==> src/rtl/pipeline_sched.sv <==
// pipeline_sched: stall/flush/redirect sequencer for the 5-stage CPU.
// Owns per-stage stall/flush, PC redirect, EPC/cause and interrupt entry/return.
// Optional feature macro: SCHED_EXT_INT_EN adds a level-sensitive external
// interrupt input (sci_ext_int/sci_ext_cause) taken just below software INT.
// Outputs are combinational from the registered state plus the current inputs;
// state, stall counter, epc and cause are registers.
module pipeline_sched #(
  parameter logic [15:0] HANDLER_ADDR = 16'h0008,
  parameter logic [3:0]  ERET_ID      = 4'hF
) (
  input  logic        clk,
  input  logic        rst,
  input  logic        sci_mem_pause,
  input  logic        sci_id_pause,
  input  logic [3:0]  sci_id_sched_type,
  input  logic [3:0]  sci_id_sched_count,
  input  logic        sci_branch,
  input  logic [15:0] sci_branch_pc,
  input  logic        sci_int,
  input  logic [3:0]  sci_int_id,
  input  logic [15:0] sci_id_addr,
`ifdef SCHED_EXT_INT_EN
  input  logic        sci_ext_int,
  input  logic [3:0]  sci_ext_cause,
`endif
  output logic [4:0]  sco_stall,
  output logic [4:0]  sco_flush,
  output logic        sco_pc_sel,
  output logic [15:0] sco_new_pc,
  output logic [15:0] sco_epc,
  output logic [7:0]  sco_cause,
  output logic        sco_busy
);

  localparam logic [3:0] SCHED_PAUSE_FOR_LW = 4'd1;
  localparam logic [3:0] SCHED_PAUSE_N      = 4'd2;

  // Stall/flush bit patterns: [0]PC [1]IF/ID [2]ID/EX [3]EX/MEM [4]MEM/WB
  localparam logic [4:0] MEM_STALL   = 5'b00001;
  localparam logic [4:0] MEM_FLUSH   = 5'b00010;
  localparam logic [4:0] LD_STALL    = 5'b00011;
  localparam logic [4:0] LD_FLUSH    = 5'b00100;
  localparam logic [4:0] INT_FLUSH   = 5'b00110;
  localparam logic [4:0] JUMP_FLUSH  = 5'b00010;

  typedef enum logic [1:0] {
    ST_RUN      = 2'd0,
    ST_STALL    = 2'd1,
    ST_INT_SAVE = 2'd2,
    ST_INT_JUMP = 2'd3
  } state_t;

  state_t      state_q, state_d;
  logic [3:0]  cnt_q, cnt_d;
  logic [15:0] epc_q, epc_d;
  logic [7:0]  cause_q, cause_d;

  logic [4:0]  stall_s;
  logic [4:0]  flush_s;
  logic        pc_sel_s;
  logic [15:0] new_pc_s;
  logic [3:0]  pause_rem_s;

  // PAUSE_N with count 0 behaves as a one-cycle pause; remaining cycles after this one.
  assign pause_rem_s = (sci_id_sched_count == 4'd0) ? 4'd0 : (sci_id_sched_count - 4'd1);

  // Next-state and per-cycle control outputs, one action per cycle by priority.
  always_comb begin
    state_d  = state_q;
    cnt_d    = cnt_q;
    epc_d    = epc_q;
    cause_d  = cause_q;
    stall_s  = 5'b00000;
    flush_s  = 5'b00000;
    pc_sel_s = 1'b0;
    new_pc_s = 16'h0000;
    case (state_q)
      ST_RUN: begin
        if (sci_mem_pause) begin
          // SRAM owned by mem: hold PC, bubble IF/ID, defer everything else.
          stall_s = MEM_STALL;
          flush_s = MEM_FLUSH;
        end else if (sci_int && (sci_int_id != ERET_ID)) begin
          flush_s = INT_FLUSH;
          epc_d   = sci_id_addr + 16'd1;
          cause_d = {4'h0, sci_int_id};
          state_d = ST_INT_SAVE;
        end else if (sci_int) begin
          // ERET: return to the saved PC immediately.
          pc_sel_s = 1'b1;
          new_pc_s = epc_q;
          flush_s  = JUMP_FLUSH;
`ifdef SCHED_EXT_INT_EN
        end else if (sci_ext_int) begin
          // Instruction in id is discarded and re-executed after return.
          flush_s = INT_FLUSH;
          epc_d   = sci_id_addr;
          cause_d = {4'h8, sci_ext_cause};
          state_d = ST_INT_SAVE;
`endif
        end else if (sci_id_pause && (sci_id_sched_type == SCHED_PAUSE_FOR_LW)) begin
          stall_s = LD_STALL;
          flush_s = LD_FLUSH;
        end else if (sci_id_pause && (sci_id_sched_type == SCHED_PAUSE_N)) begin
          stall_s = LD_STALL;
          flush_s = LD_FLUSH;
          cnt_d   = pause_rem_s;
          if (pause_rem_s != 4'd0) begin
            state_d = ST_STALL;
          end else begin
            state_d = ST_RUN;
          end
        end else if (sci_branch) begin
          // Delay slot is kept, so no flush on a taken branch.
          pc_sel_s = 1'b1;
          new_pc_s = sci_branch_pc;
        end else begin
          state_d = ST_RUN;
        end
      end
      ST_STALL: begin
        if (sci_mem_pause) begin
          // Counter holds so mem pauses extend rather than consume the stall.
          stall_s = MEM_STALL;
          flush_s = MEM_FLUSH;
        end else begin
          stall_s = LD_STALL;
          flush_s = LD_FLUSH;
          cnt_d   = (cnt_q == 4'd0) ? 4'd0 : (cnt_q - 4'd1);
          if (cnt_q <= 4'd1) begin
            state_d = ST_RUN;
          end else begin
            state_d = ST_STALL;
          end
        end
      end
      ST_INT_SAVE: begin
        // Drain delay slot and the already-fetched instruction.
        flush_s = INT_FLUSH;
        state_d = ST_INT_JUMP;
      end
      ST_INT_JUMP: begin
        if (sci_mem_pause) begin
          stall_s = MEM_STALL;
          flush_s = MEM_FLUSH;
        end else begin
          pc_sel_s = 1'b1;
          new_pc_s = HANDLER_ADDR;
          flush_s  = JUMP_FLUSH;
          state_d  = ST_RUN;
        end
      end
      default: begin
        state_d = ST_RUN;
        cnt_d   = 4'd0;
      end
    endcase
  end

  // Scheduler state, stall counter, and saved EPC/cause registers.
  always_ff @(posedge clk) begin
    if (rst) begin
      state_q <= ST_RUN;
      cnt_q   <= 4'd0;
      epc_q   <= 16'h0000;
      cause_q <= 8'h00;
    end else begin
      state_q <= state_d;
      cnt_q   <= cnt_d;
      epc_q   <= epc_d;
      cause_q <= cause_d;
    end
  end

  assign sco_stall  = stall_s;
  assign sco_flush  = flush_s;
  assign sco_pc_sel = pc_sel_s;
  assign sco_new_pc = new_pc_s;
  assign sco_epc    = epc_q;
  assign sco_cause  = cause_q;
  assign sco_busy   = (state_q != ST_RUN);

endmodule

==> config.mk <==
export PLATFORM = asap7
export DESIGN_NAME = pipeline_sched
export DESIGN_NICKNAME = d
export VERILOG_FILES = /design/src/rtl/pipeline_sched.sv
export SDC_FILE = /design/constraint.sdc
export NUM_CORES = 1
export LEC_CHECK = 0
export BUFFER_PORTS_ARGS = -buffer_cell BUFx2_ASAP7_75t_R
export CAP_MARGIN = 15
export CORE_UTILIZATION = 50
export CORNER = TC
export DETAILED_ROUTE_END_ITERATION = 10
export GPL_TIMING_DRIVEN = 0
export PLACE_DENSITY_LB_ADDON = 0.05
export SYNTH_ARGS = -nofsm -noshare
export SYNTH_HDL_FRONTEND = slang
export SYNTH_SLANG_ARGS = --single-unit
==> constraint.sdc <==
# times in ps, capacitances in fF
create_clock -name clk -period 677 [get_ports clk]
set_input_delay 101.55 -clock clk [delete_from_list [all_inputs] [get_ports clk]]
set_output_delay 101.55 -clock clk [all_outputs]
set_load 1 [all_outputs]
==> asap7_excerpts/config.mk <==
# From asap7/config.mk (excerpt)
# The design's config.mk overrides what is set with ?=.
export DONT_USE_CELLS          = *x1p*_ASAP7* *xp*_ASAP7*
export DONT_USE_CELLS          += SDF* ICG*
export IO_PLACER_H             ?= M4
export IO_PLACER_V             ?= M5
export MIN_ROUTING_LAYER       ?= M2
export MIN_CLK_ROUTING_LAYER   ?= M4
export MAX_ROUTING_LAYER       ?= M7
==> asap7_excerpts/tech.lef <==
# From asap7/lef/asap7_tech_1x_201209.lef (excerpt)
LAYER M1
  TYPE ROUTING ;
  DIRECTION VERTICAL ;
  PITCH 0.036 ;
  WIDTH 0.018 ;
END M1
LAYER M2
  TYPE ROUTING ;
  DIRECTION HORIZONTAL ;
  WIDTH 0.018 ;
  PITCH 0.045 0.036 ;
END M2
LAYER M3
  TYPE ROUTING ;
  DIRECTION VERTICAL ;
  PITCH 0.036 ;
  WIDTH 0.018 ;
END M3
LAYER M4
  TYPE ROUTING ;
  DIRECTION HORIZONTAL ;
  PITCH 0.048 ;
  WIDTH 0.024 ;
END M4
LAYER M5
  TYPE ROUTING ;
  DIRECTION VERTICAL ;
  PITCH 0.048 ;
  WIDTH 0.024 ;
END M5
LAYER M6
  TYPE ROUTING ;
  DIRECTION HORIZONTAL ;
  PITCH 0.064 ;
  WIDTH 0.032 ;
END M6
LAYER M7
  TYPE ROUTING ;
  DIRECTION VERTICAL ;
  PITCH 0.064 ;
  WIDTH 0.032 ;
  TYPE ROUTING ;
  DIRECTION VERTICAL ;
END M7
# From asap7/lef/asap7sc7p5t_28_R_1x_220121a.lef (excerpt)
SITE asap7sc7p5t
  CLASS CORE ;
  SIZE 0.054 BY 0.270 ;
END asap7sc7p5t
==> asap7_excerpts/setRC.tcl <==
# From asap7/setRC.tcl (excerpt)
# Resistance in kohm and capacitance in fF, per um of wire. Final timing uses extracted values instead.
set_layer_rc -layer M2 -resistance 4.62311E-02 -capacitance 1.84542E-01
set_layer_rc -layer M3 -resistance 3.63251E-02 -capacitance 1.53955E-01
set_layer_rc -layer M4 -resistance 2.03083E-02 -capacitance 1.89434E-01
set_layer_rc -layer M5 -resistance 1.93005E-02 -capacitance 1.71593E-01
set_layer_rc -layer M6 -resistance 1.18619E-02 -capacitance 1.76146E-01
set_layer_rc -layer M7 -resistance 1.25311E-02 -capacitance 1.47030E-01
set_wire_rc -signal -resistance 3.23151E-02 -capacitance 1.73323E-01
set_wire_rc -clock -resistance 5.13971E-02 -capacitance 1.44549E-01
==> asap7_excerpts/cells.lib <==
/* An excerpt, not the whole library; the values are those that the flow read. It holds, for a
   selection of cell families, the type with the most total area after synthesis of the first run.
   It also covers part of the worst setup path after layout of the first run. Some of that path's
   arcs have their delay table, with only the index points near the path's slews and loads. Of an
   arc's conditions, only those that set its delay on the path are kept. Further tables are
   examples, with their first few index points only. All files have the units and conditions of the
   first. Everything else is left out. */
/* asap7/lib/NLDM/asap7sc7p5t_AO_RVT_TT_nldm_211120.lib.gz */
library (asap7sc7p5t_AO_RVT_TT_nldm_211120) {
  delay_model : table_lookup;
  capacitive_load_unit (1,ff);
  leakage_power_unit : "1pW";
  time_unit : "1ps";
  voltage_unit : "1V";
  nom_temperature : 25;
  nom_voltage : 0.7;
  operating_conditions (PVT_0P7V_25C) {
    process : 1;
    temperature : 25;
    voltage : 0.7;
  }
  cell (AO21x1_ASAP7_75t_R) {
    area : 0.08748;
    leakage_power () {
      value : 121.333;
    }
    pin (Y) {
      direction : output;
      function : "(A1 * A2) + (B)";
      max_capacitance : 46.08;
    }
    pin (A1) {
      direction : input;
      capacitance : 0.556025;
    }
    pin (A2) {
      direction : input;
      capacitance : 0.57002;
    }
    pin (B) {
      direction : input;
      capacitance : 0.570737;
    }
  }
}
/* asap7/lib/NLDM/asap7sc7p5t_INVBUF_RVT_TT_nldm_220122.lib.gz */
library (asap7sc7p5t_INVBUF_RVT_TT_nldm_211120) {
  lu_table_template (delay_template_7x7_x1) {
    variable_1 : input_net_transition;
    variable_2 : total_output_net_capacitance;
  }
  cell (BUFx2_ASAP7_75t_R) {
    area : 0.0729;
    pin (Y) {
      direction : output;
      function : "A";
      max_capacitance : 92.16;
      timing () {
        related_pin : "A";
        timing_sense : positive_unate;
        timing_type : combinational;
        cell_rise (delay_template_7x7_x1) {
          index_1 ("5, 10");
          index_2 ("1.44, 2.88, 5.76");
          values ( \
            "17.1391, 20.4947, 26.5415", \
            "18.9382, 22.2233, 28.3809" \
          );
        }
      }
    }
    pin (A) {
      direction : input;
      capacitance : 0.534279;
    }
  }
}
/* asap7/lib/NLDM/asap7sc7p5t_OA_RVT_TT_nldm_211120.lib.gz */
library (asap7sc7p5t_OA_RVT_TT_nldm_211120) {
  lu_table_template (delay_template_7x7_x1) {
    variable_1 : input_net_transition;
    variable_2 : total_output_net_capacitance;
  }
  cell (OA211x2_ASAP7_75t_R) {
    area : 0.11664;
    leakage_power () {
      value : 158.446;
    }
    pin (Y) {
      direction : output;
      function : "(A1 * B * C) + (A2 * B * C)";
      max_capacitance : 92.16;
    }
    pin (A1) {
      direction : input;
      capacitance : 0.488092;
    }
    pin (A2) {
      direction : input;
      capacitance : 0.516908;
    }
    pin (B) {
      direction : input;
      capacitance : 0.393812;
    }
    pin (C) {
      direction : input;
      capacitance : 0.404454;
    }
  }
  cell (OA21x2_ASAP7_75t_R) {
    area : 0.10206;
    pin (Y) {
      direction : output;
      function : "(A1 * B) + (A2 * B)";
      max_capacitance : 92.16;
      timing () {
        related_pin : "B";
        timing_sense : positive_unate;
        timing_type : combinational;
        when : "(A1 * !A2)";
        cell_rise (delay_template_7x7_x1) {
          index_1 ("20, 40");
          index_2 ("1.44, 2.88, 5.76");
          values ( \
            "25.2324, 28.9025, 35.2839", \
            "29.2952, 33.0099, 39.4472" \
          );
        }
      }
    }
    pin (A1) {
      direction : input;
      capacitance : 0.554684;
    }
    pin (A2) {
      direction : input;
      capacitance : 0.584891;
    }
    pin (B) {
      direction : input;
      capacitance : 0.572654;
    }
  }
}
/* asap7/lib/NLDM/asap7sc7p5t_SEQ_RVT_TT_nldm_220123.lib */
library (asap7sc7p5t_SEQ_RVT_TT_nldm_220123) {
  power_lut_template (passive_power_template_7x1) {
    variable_1 : input_transition_time;
  }
  cell (DFFHQNx1_ASAP7_75t_R) {
    area : 0.2916;
    leakage_power () {
      value : 229.737;
    }
    pin (QN) {
      direction : output;
      function : "IQN";
      max_capacitance : 46.08;
    }
    pin (CLK) {
      direction : input;
      capacitance : 0.474736;
      internal_power () {
        when : "(!D * !QN)";
        fall_power (passive_power_template_7x1) {
          index_1 ("5, 10");
          values ( \
            "0.573837, 0.570405" \
          );
        }
      }
    }
    pin (D) {
      direction : input;
      capacitance : 0.558822;
    }
    ff (IQN,IQNN) {
      clocked_on : "CLK";
      next_state : "!D";
    }
  }
}
/* asap7/lib/NLDM/asap7sc7p5t_SIMPLE_RVT_TT_nldm_211120.lib.gz */
library (asap7sc7p5t_SIMPLE_RVT_TT_nldm_211120) {
  lu_table_template (delay_template_7x7_x1) {
    variable_1 : input_net_transition;
    variable_2 : total_output_net_capacitance;
  }
  cell (AND2x2_ASAP7_75t_R) {
    area : 0.08748;
    leakage_power () {
      value : 149.786;
    }
    pin (Y) {
      direction : output;
      function : "(A * B)";
      max_capacitance : 92.16;
    }
    pin (A) {
      direction : input;
      capacitance : 0.483326;
    }
    pin (B) {
      direction : input;
      capacitance : 0.526322;
    }
  }
  cell (AND2x4_ASAP7_75t_R) {
    area : 0.1458;
    pin (Y) {
      direction : output;
      function : "(A * B)";
      max_capacitance : 184.32;
      timing () {
        related_pin : "A";
        timing_sense : positive_unate;
        timing_type : combinational;
        cell_rise (delay_template_7x7_x1) {
          index_1 ("20, 40, 80");
          index_2 ("2.88, 5.76");
          values ( \
            "22.5396, 26.1256", \
            "26.273, 29.9718", \
            "31.665, 35.4162" \
          );
        }
      }
    }
    pin (A) {
      direction : input;
      capacitance : 1.02282;
    }
    pin (B) {
      direction : input;
      capacitance : 0.986417;
    }
  }
  cell (AND4x1_ASAP7_75t_R) {
    area : 0.10206;
    pin (Y) {
      direction : output;
      function : "(A * B * C * D)";
      max_capacitance : 46.08;
      timing () {
        related_pin : "D";
        timing_sense : positive_unate;
        timing_type : combinational;
        cell_rise (delay_template_7x7_x1) {
          index_1 ("5, 10, 20");
          index_2 ("0.72, 1.44, 2.88, 5.76");
          values ( \
            "29.5886, 33.749, 40.7354, 53.0173", \
            "30.4969, 34.6569, 41.6379, 53.9234", \
            "32.0554, 36.2086, 43.1849, 55.4628" \
          );
        }
      }
    }
    pin (A) {
      direction : input;
      capacitance : 0.59462;
    }
    pin (B) {
      direction : input;
      capacitance : 0.552521;
    }
    pin (C) {
      direction : input;
      capacitance : 0.549304;
    }
    pin (D) {
      direction : input;
      capacitance : 0.567779;
    }
  }
  cell (NAND2x1_ASAP7_75t_R) {
    area : 0.08748;
    leakage_power () {
      value : 91.2355;
    }
    pin (Y) {
      direction : output;
      function : "(!A) + (!B)";
      max_capacitance : 46.08;
    }
    pin (A) {
      direction : input;
      capacitance : 0.990183;
    }
    pin (B) {
      direction : input;
      capacitance : 0.990331;
    }
  }
  cell (OR2x6_ASAP7_75t_R) {
    area : 0.17496;
    pin (Y) {
      direction : output;
      function : "(A) + (B)";
      max_capacitance : 184.32;
      timing () {
        related_pin : "B";
        timing_sense : positive_unate;
        timing_type : combinational;
        cell_rise (delay_template_7x7_x1) {
          index_1 ("5, 10, 20");
          index_2 ("2.88, 5.76");
          values ( \
            "20.0343, 22.7128", \
            "21.6324, 24.3249", \
            "25.2383, 27.9131" \
          );
        }
      }
    }
    pin (A) {
      direction : input;
      capacitance : 1.01676;
    }
    pin (B) {
      direction : input;
      capacitance : 1.00292;
    }
  }
}
## Use of the excerpt's cells after synthesis of the first run

Cells by type:

| cell type | count | area of all instances (sq um) |
|---|---|---|
| DFFHQNx1 | 26 | 7.582 |
| OA211x2 | 26 | 3.033 |
| NAND2x1 | 31 | 2.712 |
| AND2x2 | 19 | 1.662 |
| AO21x1 | 19 | 1.662 |
| AND2x4 | 10 | 1.458 |
| BUFx2 | 15 | 1.094 |
| OA21x2 | 9 | 0.919 |
| AND4x1 | 5 | 0.510 |
| OR2x6 | 1 | 0.175 |
| other types (25) | 105 | 10.206 |
| total | 266 | 31.012 |

## Worst setup path after layout of the first run, arc by arc

Loads are pin plus wire capacitance. Wire resistance can move a delay away from a plain table lookup.

- Kind: in2out
- Arrival at the input port: 101.6 ps

Arc by arc:

| cell type | arc | edges | wire delay to the input (ps) | input transition (ps) | load capacitance (fF) | arc delay (ps) | output arrival (ps) |
|---|---|---|---|---|---|---|---|
| BUFx2 | A -> Y | rise -> rise | 0.0 | 0.1 | 1.63 | 15.8 | 117.3 |
| AND4x1 | D -> Y | rise -> rise | 0.2 | 11.6 | 1.01 | 32.4 | 149.9 |
| OR2x6 | B -> Y | rise -> rise | 0.0 | 17.0 | 4.25 | 25.3 | 175.2 |
| AND4x1 | D -> Y | rise -> rise | 0.2 | 12.6 | 2.25 | 38.8 | 214.2 |
| OA21x2 | B -> Y | rise -> rise | 0.3 | 28.8 | 4.28 | 33.6 | 248.1 |
| BUFx6f | A -> Y | rise -> rise | 0.7 | 25.2 | 11.02 | 26.8 | 275.6 |
| AND2x4 | A -> Y | rise -> rise | 1.4 | 22.1 | 0.69 | 20.2 | 297.2 |
| BUFx2 | A -> Y | rise -> rise | 0.1 | 7.1 | 1.18 | 17.3 | 314.5 |

- Data arrival time: 314.6 ps
- Data required time: 575.5 ps
- Setup slack: 260.8 ps

==> metrics, run 1 <==
status complete, no violations; Final Routed Wirelength roughly 650 um; Setup Viol. Count Final 0; final non-filler cell total 424; post-CTS setup buffers 0; Hold Path Depth 2; area leader, netlist DFFHQNx1; Synth Cell Area 31.01 sq um; Hold Path Class reg2reg; Final Cell Area 39.86 sq um; fmax 2403 MHz; GR Util All Layers about 8.0%; RSZ-0062 raised after global routing false; Reg2Reg Launch Point state_q[0]; footprint of the multi-input gates between 15 and 20 sq um; xor and xnor area share after synthesis 8.416%; Yosys Warn Count 1; Clk Latency, worst-skew pair 50 ps; TritonCTS clock tree built; Simple-Gate Fraction of Synth Area between 30% and 40%; Site Rows 28; # clock sinks 26; IR drop worst, VDD between 1 and 1.5 mV; Max Transition Viols Final 0; top-area cell type share of the netlist area 24.45%; top cells by area, synth DFFHQNx1 24%, OA211x2 9.8%, NAND2x1 8.7%, AND2x2 5.4%, AO21x1 5.4%; Final Hold Viols 0; Compound-Gate Fraction of Synth Area 22.24%; antenna fix cells 0; port bufs 89; GR Overflow Total 0; antenna viol nets, final 0; critical setup path kind in2out; worst flop-to-flop path endpoint cnt_q[3]; Yosys cell types 35; crit path max fanout 10; CTS Hold Buffers Added 0; clock root cell BUFx2; most frequent cell after synthesis INVx1; Sum Neg Setup Slack 0 ps; DR pass1 iterations 3; Syn-to-layout area delta 28.54%; Resized Gates After CTS 0; Cells after Synth around 270; Max H-tree Level 1; syn_area_per_cell 0.1166 sq um; post-synthesis adder-cell area fraction 0%; synth cell count leaders 33 x INVx1, 31 x NAND2x1, 26 x DFFHQNx1, 26 x OA211x2; hold_sp cnt_q[3]; Worst R2R Setup Slack 434 ps; LEAKAGE 38.10 nW; HPWL after DPL 562.5 um; top_reg_cell synth DFFHQNx1; first-pass GRT wire length 1.046 mm; Post-synth ARST share 0%; Die Ht around 9.9 um; post-synthesis sequential area ratio around 24%; crit path DAT 315 ps; R2R cell count 5; CTS Buf Count 3; Hold Path End cnt_q[3]; M3 usage between 10% and 20%; largest net degree at the start of global routing 15; cell area after placement 39.53 sq um; worst slew pin tran roughly 60 ps; Initial DRC Count between 70 and 80; Global Route M4 Usage 2.439%; Ports roughly 100; most crowded layer after global routing M2; WP data required 575 ps; vias 2569; Slew headroom 81.03%; fillers 378; GP Congestion 0.5250; total chip power 0.1246 mW; Layout Nets 419; fin crit period 416.2 ps; Clock Skews 4.841 ps; Max-Cap Viols 0; Critical Path Source Type primary input; CTS clk-pin slew, worst paths 43 ps; CTS Buffer Depth 2; largest family of logic cells by synthesized area simple AND/OR/NAND/NOR gates; DP Cell Count 420; initial core utilization 52.39%; drt wl/cell 1.528 um; Die ar. 97.52 sq um; vias in the first global route 2449; drt drc 0; period utilization 61.47%; register area 7.582 sq um; M2 track demand over resource 19.20%; Die Width 9.875 um; pwr dens 3126 nW/um^2; Setup crit end kind output pin; core area between 50 and 60 sq um; Via-to-Cell Ratio 6.059; flop and latch count out of synthesis 26; share of cells above drive strength 1 54.89%
## layer usage
metal	share of wire [%]	wire length, um
M4	12	79
M6	0	0
M3	39	255
M2	42	271
M7	0	0
M5	6.3	41
## logic make-up (layout without fill, tap and decap cells)
| family | Yosys count | after routing |
|---|---|---|
| simple gates | 101 | 101 |
| compound gates | 65 | 65 |
| buf+inv | 57 | 150 |
| flops | 26 | 26 |
| xor+xnor | 16 | 16 |
| other cells | 1 | 10 |
## cell type report
| type | instances | area share, % |
|---|---|---|
| Buffer | 23 | 5.084 |
| Clock buffer | 4 | 0.8413 |
| Inverter | 34 | 3.877 |
| Multi-Input combinational cell | 182 | 49.71 |
| Sequential cell | 26 | 19.02 |
| Tap cell | 56 | 4.097 |
| Tie cell | 10 | 1.097 |
| Timing Repair Buffer | 89 | 16.28 |
## critical path: stages
cell    delay, ps
BUFx2          16
AND4x1         32
OR2x6          25
AND4x1         39
OA21x2         34
BUFx6f         27
AND2x4         20
BUFx2          17
## worst max-delay path by stage
stage | start | to
4_1_cts | sci_int_id[2] | sco_new_pc[11]
3_3_place_gp | sci_int_id[2] | sco_new_pc[11]
6_report | sci_int_id[2] | sco_new_pc[11]
5_1_grt | sci_int_id[2] | sco_new_pc[8]
2_1_floorplan | sci_int_id[2] | sco_new_pc[10]
3_5_place_dp | sci_int_id[2] | sco_new_pc[11]
## registers in the layout, summed over array words and instances (netlist names)
| register | cells |
|---|---|
| cnt_q | 4 |
| sco_cause | 4 |
| sco_epc | 16 |
| state_q | 2 |
## placed cells by master (no fill, tap or decap), types with 6 or more instances in the layout
| master | Yosys | layout |
|---|---|---|
| BUFx2 | 15 | 107 |
| INVx1 | 33 | 33 |
| NAND2x1 | 31 | 31 |
| OA211x2 | 26 | 26 |
| DFFHQNx1 | 26 | 26 |
| AND2x2 | 19 | 19 |
| AO21x1 | 19 | 19 |
| AND3x1 | 12 | 12 |
| AND2x4 | 10 | 10 |
| TIELOx1 | 1 | 10 |
| OA21x2 | 9 | 9 |
| OR3x1 | 8 | 8 |
| XNOR2x2 | 7 | 7 |
| XOR2x2 | 6 | 6 |
## power by group
group          internal [mW]  switching (mW)  total [mW]
logic                 0.0275          0.0227      0.0502
registers             0.0507         0.00318      0.0539
clock network        0.00729          0.0132      0.0205
total                 0.0855          0.0391       0.125
## stage by stage
stage | worst slack, ps | hold WS (ps) | util [%]
after detailed placement | 260.4 | 74.86 | 66.77
after floorplan | 305.5 | 73.01 | -
final | 260.8 | 72.86 | 67.34
after global placement | 261.3 | 74.74 | 66.77
after global routing | 251.6 | 75.32 | 67.34
after CTS | 260.6 | 73.14 | 67.34
Note: power is estimated with default switching activity, not from simulation.
==> run 2: changes to the inputs <==
--- a/config.mk
+++ b/config.mk
@@ -5,6 +5,7 @@
 export SDC_FILE = /design/constraint.sdc
 export NUM_CORES = 1
 export LEC_CHECK = 0
+export ABC_AREA = 1
 export BUFFER_PORTS_ARGS = -buffer_cell BUFx2_ASAP7_75t_R
 export CAP_MARGIN = 15
 export CORE_UTILIZATION = 50
==> constraint.sdc (replaced) <==
# times in ps, capacitances in fF
create_clock -name clk -period 435 [get_ports clk]
set_input_delay 65.25 -clock clk [delete_from_list [all_inputs] [get_ports clk]]
set_output_delay 65.25 -clock clk [all_outputs]
set_load 1 [all_outputs]
==> metrics, run 2 <==
antenna viol nets, final 0 (unchanged); initial core utilization 51.51% (-0.88 points); core area 62.58 sq um (+5.7%); Die Ht 10.03 um (+1.6%); Syn-to-layout area delta 28.09%; commonest non-fill, non-tap cells in the layout 110 x BUFx2, 49 x INVx1, 29 x NAND2x1; area leader, netlist DFFHQNx1; post-synthesis sequential area ratio 23.52% (-0.93 points); IR drop worst, VDD 1.625 mV (+35%); top cells by area, synth DFFHQNx1 24%, OA21x2 8.5%, NAND2x1 7.9%, AOI211x1 7.6%, NOR2x1 7.6%; total chip power 0.1980 mW (+59%); CTS clk-pin slew, worst paths 47 ps (+4 ps); TritonCTS clock tree built; Layout Nets 443 (+5.7%); Sum Neg Setup Slack 0 ps (unchanged); worst slew pin tran 56.69 ps (-4.004 ps); hold_sp sci_id_addr[0]; GR Overflow Total 0 (unchanged); Slew headroom 82.29% (+1.3 points); Synth Cell Area 32.24 sq um (+3.9%); max FFs per register 16 (unchanged); Hold Path Class in2reg; synth cell count leaders 49 x INVx1, 29 x NAND2x1, 28 x NOR2x1, 27 x OA21x2, 26 x DFFHQNx1; period utilization a little under nine tenths; Buf/Inv on CP 4 (+1); Die ar. 100.6 sq um (+3.1%); post-CTS setup buffers 0 (unchanged); Clock Skews 4.793 ps (-0.04809 ps); CTS Buffer Depth 2 (unchanged); Max H-tree Level 1 (unchanged); drt drc 0 (unchanged); GR Util All Layers 8.877% (+0.85 points); R2R cell count 7 (+2); CP peak stage delay 61 ps (+22 ps); most common cell after layout, fill and taps aside BUFx2; RSZ-0062 raised after global routing false; most frequent cell after synthesis INVx1; CP cell instances BUFx6f, AND2x4, INVx3, NOR2x1, AND2x4, NAND2x2, BUFx6f, AOI211x1, BUFx2; Hold Path Depth 2 (unchanged); Clk Latency, worst-skew pair 52 ps (about the same); clock root cell BUFx2; Crit-path slowest cell DFFHQNx1; Final Hold Viols 0 (unchanged); Yosys Warn Count 1 (unchanged); Post-synth ARST share 0% (unchanged); Final Routed Wirelength 707 um (+9.1%); CTS Buf Count 3 (unchanged); syn_area_per_cell 0.1119 sq um (-4.0%); vias in the first global route 2704 (+10%); crit path launch state_q[0]; crit path DAT 311 ps (-4 ps); Reg2Reg Launch Point state_q[1]; Final Cell Area 41.29 sq um (+3.6%); top_reg_cell synth DFFHQNx1; crit path max fanout 10 (unchanged); LEAKAGE 34.77 nW (-8.8%); first-pass GRT wire length 1.163 mm (+11%); cell area after placement 40.96 sq um (+3.6%); largest net degree at the start of global routing 15 (unchanged); fin crit period 375.8 ps; status complete, no violations; flop and latch count out of synthesis 26 (unchanged); Setup Viol. Count Final 0 (unchanged); Setup crit end kind output pin; Max-Cap Viols 0 (unchanged); # clock sinks 26 (unchanged); fmax roughly 2700 MHz; CTS Hold Buffers Added 0 (unchanged); drt wl/cell 1.571 um (+2.8%); DP Cell Count 446 (+6.2%); Crit path depth 9 (+1); Die Width 10.03 um (+1.6%); Cells after Synth 288 (+8.3%); GP Congestion 0.5239 (-0.21%); Top delay family on crit path simple AND/OR/NAND/NOR gates; Max Transition Viols Final 0 (unchanged); port bufs 91 (+2.2%); critical setup path kind reg2out; Resized Gates After CTS 0 (unchanged); antenna fix cells 0 (unchanged); fillers 407 (+7.7%); Via-to-Cell Ratio 5.842 (-3.6%); Yosys cell types 30 (-14%); HPWL after DPL 613 um (+9.0%); WP data required 370 ps (-206 ps); share of cells above drive strength 1 43.62% (-11 points); DR pass1 iterations 2 (-1); Critical Path Source Type flip-flop; Ports 102 (unchanged); Site Rows 29 (+3.6%); vias 2629 (+2.3%); top-area cell type share of the netlist area 23.52% (-0.93 points); final non-filler cell total 450 (+6.1%); Initial DRC Count 35 (-51%); pwr dens 4796 nW/um^2 (+53%)
## run 2: final cells by class
cell class                      count  area (sq um)  share of cell area (%)
Clock buffer                        4        0.3353                  0.8121
Multi-Input combinational cell    187         20.38                   49.36
Tie cell                           10        0.4374                   1.059
Inverter                           54         2.479                   6.003
Sequential cell                    26         7.582                   18.36
Buffer                             20         1.750                   4.237
Tap cell                           58         1.691                   4.096
Timing Repair Buffer               91         6.634                   16.07
## run 2: worst paths after layout
| path | end | slack, ps |
|---|---|---|
| max | sco_new_pc[8] | 59 |
| min | sco_epc[0] | 24 |
| max reg2reg | cnt_q[1] | 173 |
| min reg2reg | sco_epc[0] | 65 |
## run 2: metrics by stage
stage	hold WS, ps	utilization, %	setup WS, ps
floorplan	61.74	-	144.9
global placement	66.70	65.45	79.04
detailed placement	67.17	65.45	77.80
CTS	24.01	65.98	59.70
global route	22.75	65.98	48.02
finish	23.82	65.98	59.20
## run 2: metal layers
metal | GRT usage (%) | routed length (um) | vias to the layer above
M1 | - | - | 1121
M2 | 17.92 | 254 | 1285
M3 | 18.20 | 339 | 142
M4 | 2.245 | 47 | 73
M5 | 4.894 | 65 | 4
M6 | 0 | 0 | 4
M7 | 0 | 0 | -
## run 2: cell families after synthesis
| kind of cell | count (synthesis) | synth area share, % |
|---|---|---|
| xor gates and xnor gates | 4 | 1.990 |
| and+or+nand+nor | 92 | 27.59 |
| DFF | 26 | 23.52 |
| AOI/OAI and AO/OA | 91 | 33.65 |
| buffers and inverters | 74 | 13.12 |
| other | 1 | 0.1357 |
## run 2: power by group
part / switching [mW] / internal, mW / total [mW] / leakage (nW)
clock: 0.0224 / 0.0114 / 0.0338 / 0.341
combinational: 0.0424 / 0.0385 / 0.0809 / 28.6
sequential: 0.00451 / 0.0788 / 0.0833 / 5.81
total: 0.0693 / 0.129 / 0.198 / 34.8
==> run 3: changes to the inputs <==
--- a/config.mk
+++ b/config.mk
@@ -13,6 +13,7 @@
 export DETAILED_ROUTE_END_ITERATION = 10
 export GPL_TIMING_DRIVEN = 0
 export PLACE_DENSITY_LB_ADDON = 0.05
+export REMOVE_ABC_BUFFERS = 1
 export SYNTH_ARGS = -nofsm -noshare
 export SYNTH_HDL_FRONTEND = slang
 export SYNTH_SLANG_ARGS = --single-unit
==> metrics, run 3 (synthesis gave the netlist of run 2 again) <==
share of cells above drive strength 1 40.59% (-3.0 points); drt wl/cell 1.526 um (-2.9%); Setup crit end kind output pin; Clk Latency, worst-skew pair 50 ps (-2 ps); crit path max fanout 33 (+23); # clock sinks 26 (unchanged); M3 usage 15.05% (-3.1 points); Layout Nets 423 (-4.5%); LEAKAGE 31.81 nW (-8.5%); Worst R2R Setup Slack 121 ps (-53 ps); Site Rows 29 (unchanged); Slew headroom 61.05% (-21 points); period utilization 95.33% (+8.9 points); most crowded layer after global routing M2; drt drc 0 (unchanged); Initial DRC Count 22 (-37%); Die Ht 10.03 um (unchanged); critical setup path kind in2out; DP Cell Count 426 (-4.5%); max FFs per register 16 (unchanged); CTS Hold Buffers Added 0 (unchanged); GR Overflow Total 0 (unchanged); GR Util All Layers 7.938% (-0.94 points); Final Hold Viols 0 (unchanged); vias in the first global route 2474 (-8.5%); M2 track demand over resource 16.54% (-1.4 points); vias 2529 (-3.8%); CTS clk-pin slew, worst paths 46 ps (about the same); HPWL after DPL 537.8 um (-12%); Via-to-Cell Ratio 5.881 (+0.67%); Hold Path Depth 2 (unchanged); Die ar. 100.6 sq um (unchanged); most common cell after layout, fill and taps aside BUFx2; Hold Slack 22.26 ps (-1.558 ps); CTS Buf Count 3 (unchanged); port bufs 91 (unchanged); Ports 102 (unchanged); fmax 2411 MHz (-9.4%); Max-Cap Viols 0 (unchanged); cell area after placement 39.21 sq um (-4.3%); commonest non-fill, non-tap cells in the layout 93 x BUFx2, 49 x INVx1, 29 x NAND2x1; TritonCTS clock tree built; Sum Neg Setup Slack 0 ps (unchanged); pwr dens 4847 nW/um^2 (+1.1%); R2R cell count 6 (-1); Die Width 10.03 um (unchanged); status complete, no violations; DR pass1 iterations 2 (unchanged); antenna fix cells 0 (unchanged); initial core utilization 51.51% (unchanged); Max H-tree Level 1 (unchanged); CTS Buffer Depth 2 (unchanged); Critical Path Source Type primary input; crit path DAT 349 ps (+39 ps); Max Transition Viols Final 0 (unchanged); core area 62.58 sq um (unchanged); worst slew pin tran 124.6 ps (+67.95 ps); fin crit period 414.7 ps (+38.90 ps); Hold Path Class in2reg; first-pass GRT wire length 1.038 mm (-11%); Syn-to-layout area delta 22.71%; Setup Viol. Count Final 0 (unchanged); IR drop worst, VDD 1.381 mV (-15%); antenna viol nets, final 0 (unchanged); clock root cell BUFx2; WP data required 370 ps (about the same); GP Congestion 0.5715 (+9.1%); Final Cell Area 39.56 sq um (-4.2%); RSZ-0062 raised after global routing false; Clock Skews 3.034 ps (-1.759 ps); Global Route M4 Usage 3.102% (+0.86 points); largest net degree at the start of global routing 34 (+19); Final Routed Wirelength 656 um (-7.2%); final non-filler cell total 430 (-4.4%); total chip power 0.1917 mW (-3.2%)
## run 3: critical path, stage by stage
cell      delay, ps
BUFx3            52
INVx2            31
AOI21x1          35
NOR2x1           30
AND2x4           28
NAND2x2          42
AOI211x1         24
BUFx2            30
## run 3: metrics by stage
step                setup slack (ps)  util, %
detailed placement            -10.53    62.65
CTS                            22.18    63.21
floorplan                      147.1        -
finish                         20.30    63.21
global route                   6.796    63.21
global placement              -9.471    62.65
## run 3: area by class of cell
| class | instances | area (sq um) |
|---|---|---|
| Timing Repair Buffer | 91 | 6.648 |
| Sequential cell | 26 | 7.582 |
| Fill cell | 400 | 23.02 |
| Inverter | 54 | 2.479 |
| Tap cell | 58 | 1.691 |
| Multi-Input combinational cell | 187 | 20.38 |
| Tie cell | 10 | 0.4374 |
| Clock buffer | 4 | 0.3353 |
## run 3: timing repair
action / CTS / global route
setup buffers: 0 / 0
endpoints found under the setup margin: 13 / 0
resized for setup: 1 / 0
## run 3: power breakdown
group / switching (mW) / internal, mW
logic: 0.0401 / 0.0348
clock network: 0.0217 / 0.0114
registers: 0.00502 / 0.0788
## run 3: path summary, 6_finish.rpt
check | start | end
max | sci_int | sco_new_pc[6]
min | sci_id_addr[0] | sco_epc[0]
max reg2reg | state_q[0] | sco_epc[3]
min reg2reg | sco_epc[0] | sco_epc[0]
## run 3: layer usage
metal / up-vias / part of all wire [%] / wire, um
M1: 1081 / - / -
M5: 0 / 7.8 / 51
M6: 0 / 0 / 0
M2: 1245 / 38 / 250
M7: - / 0 / 0
M3: 144 / 43 / 284
M4: 59 / 10 / 68
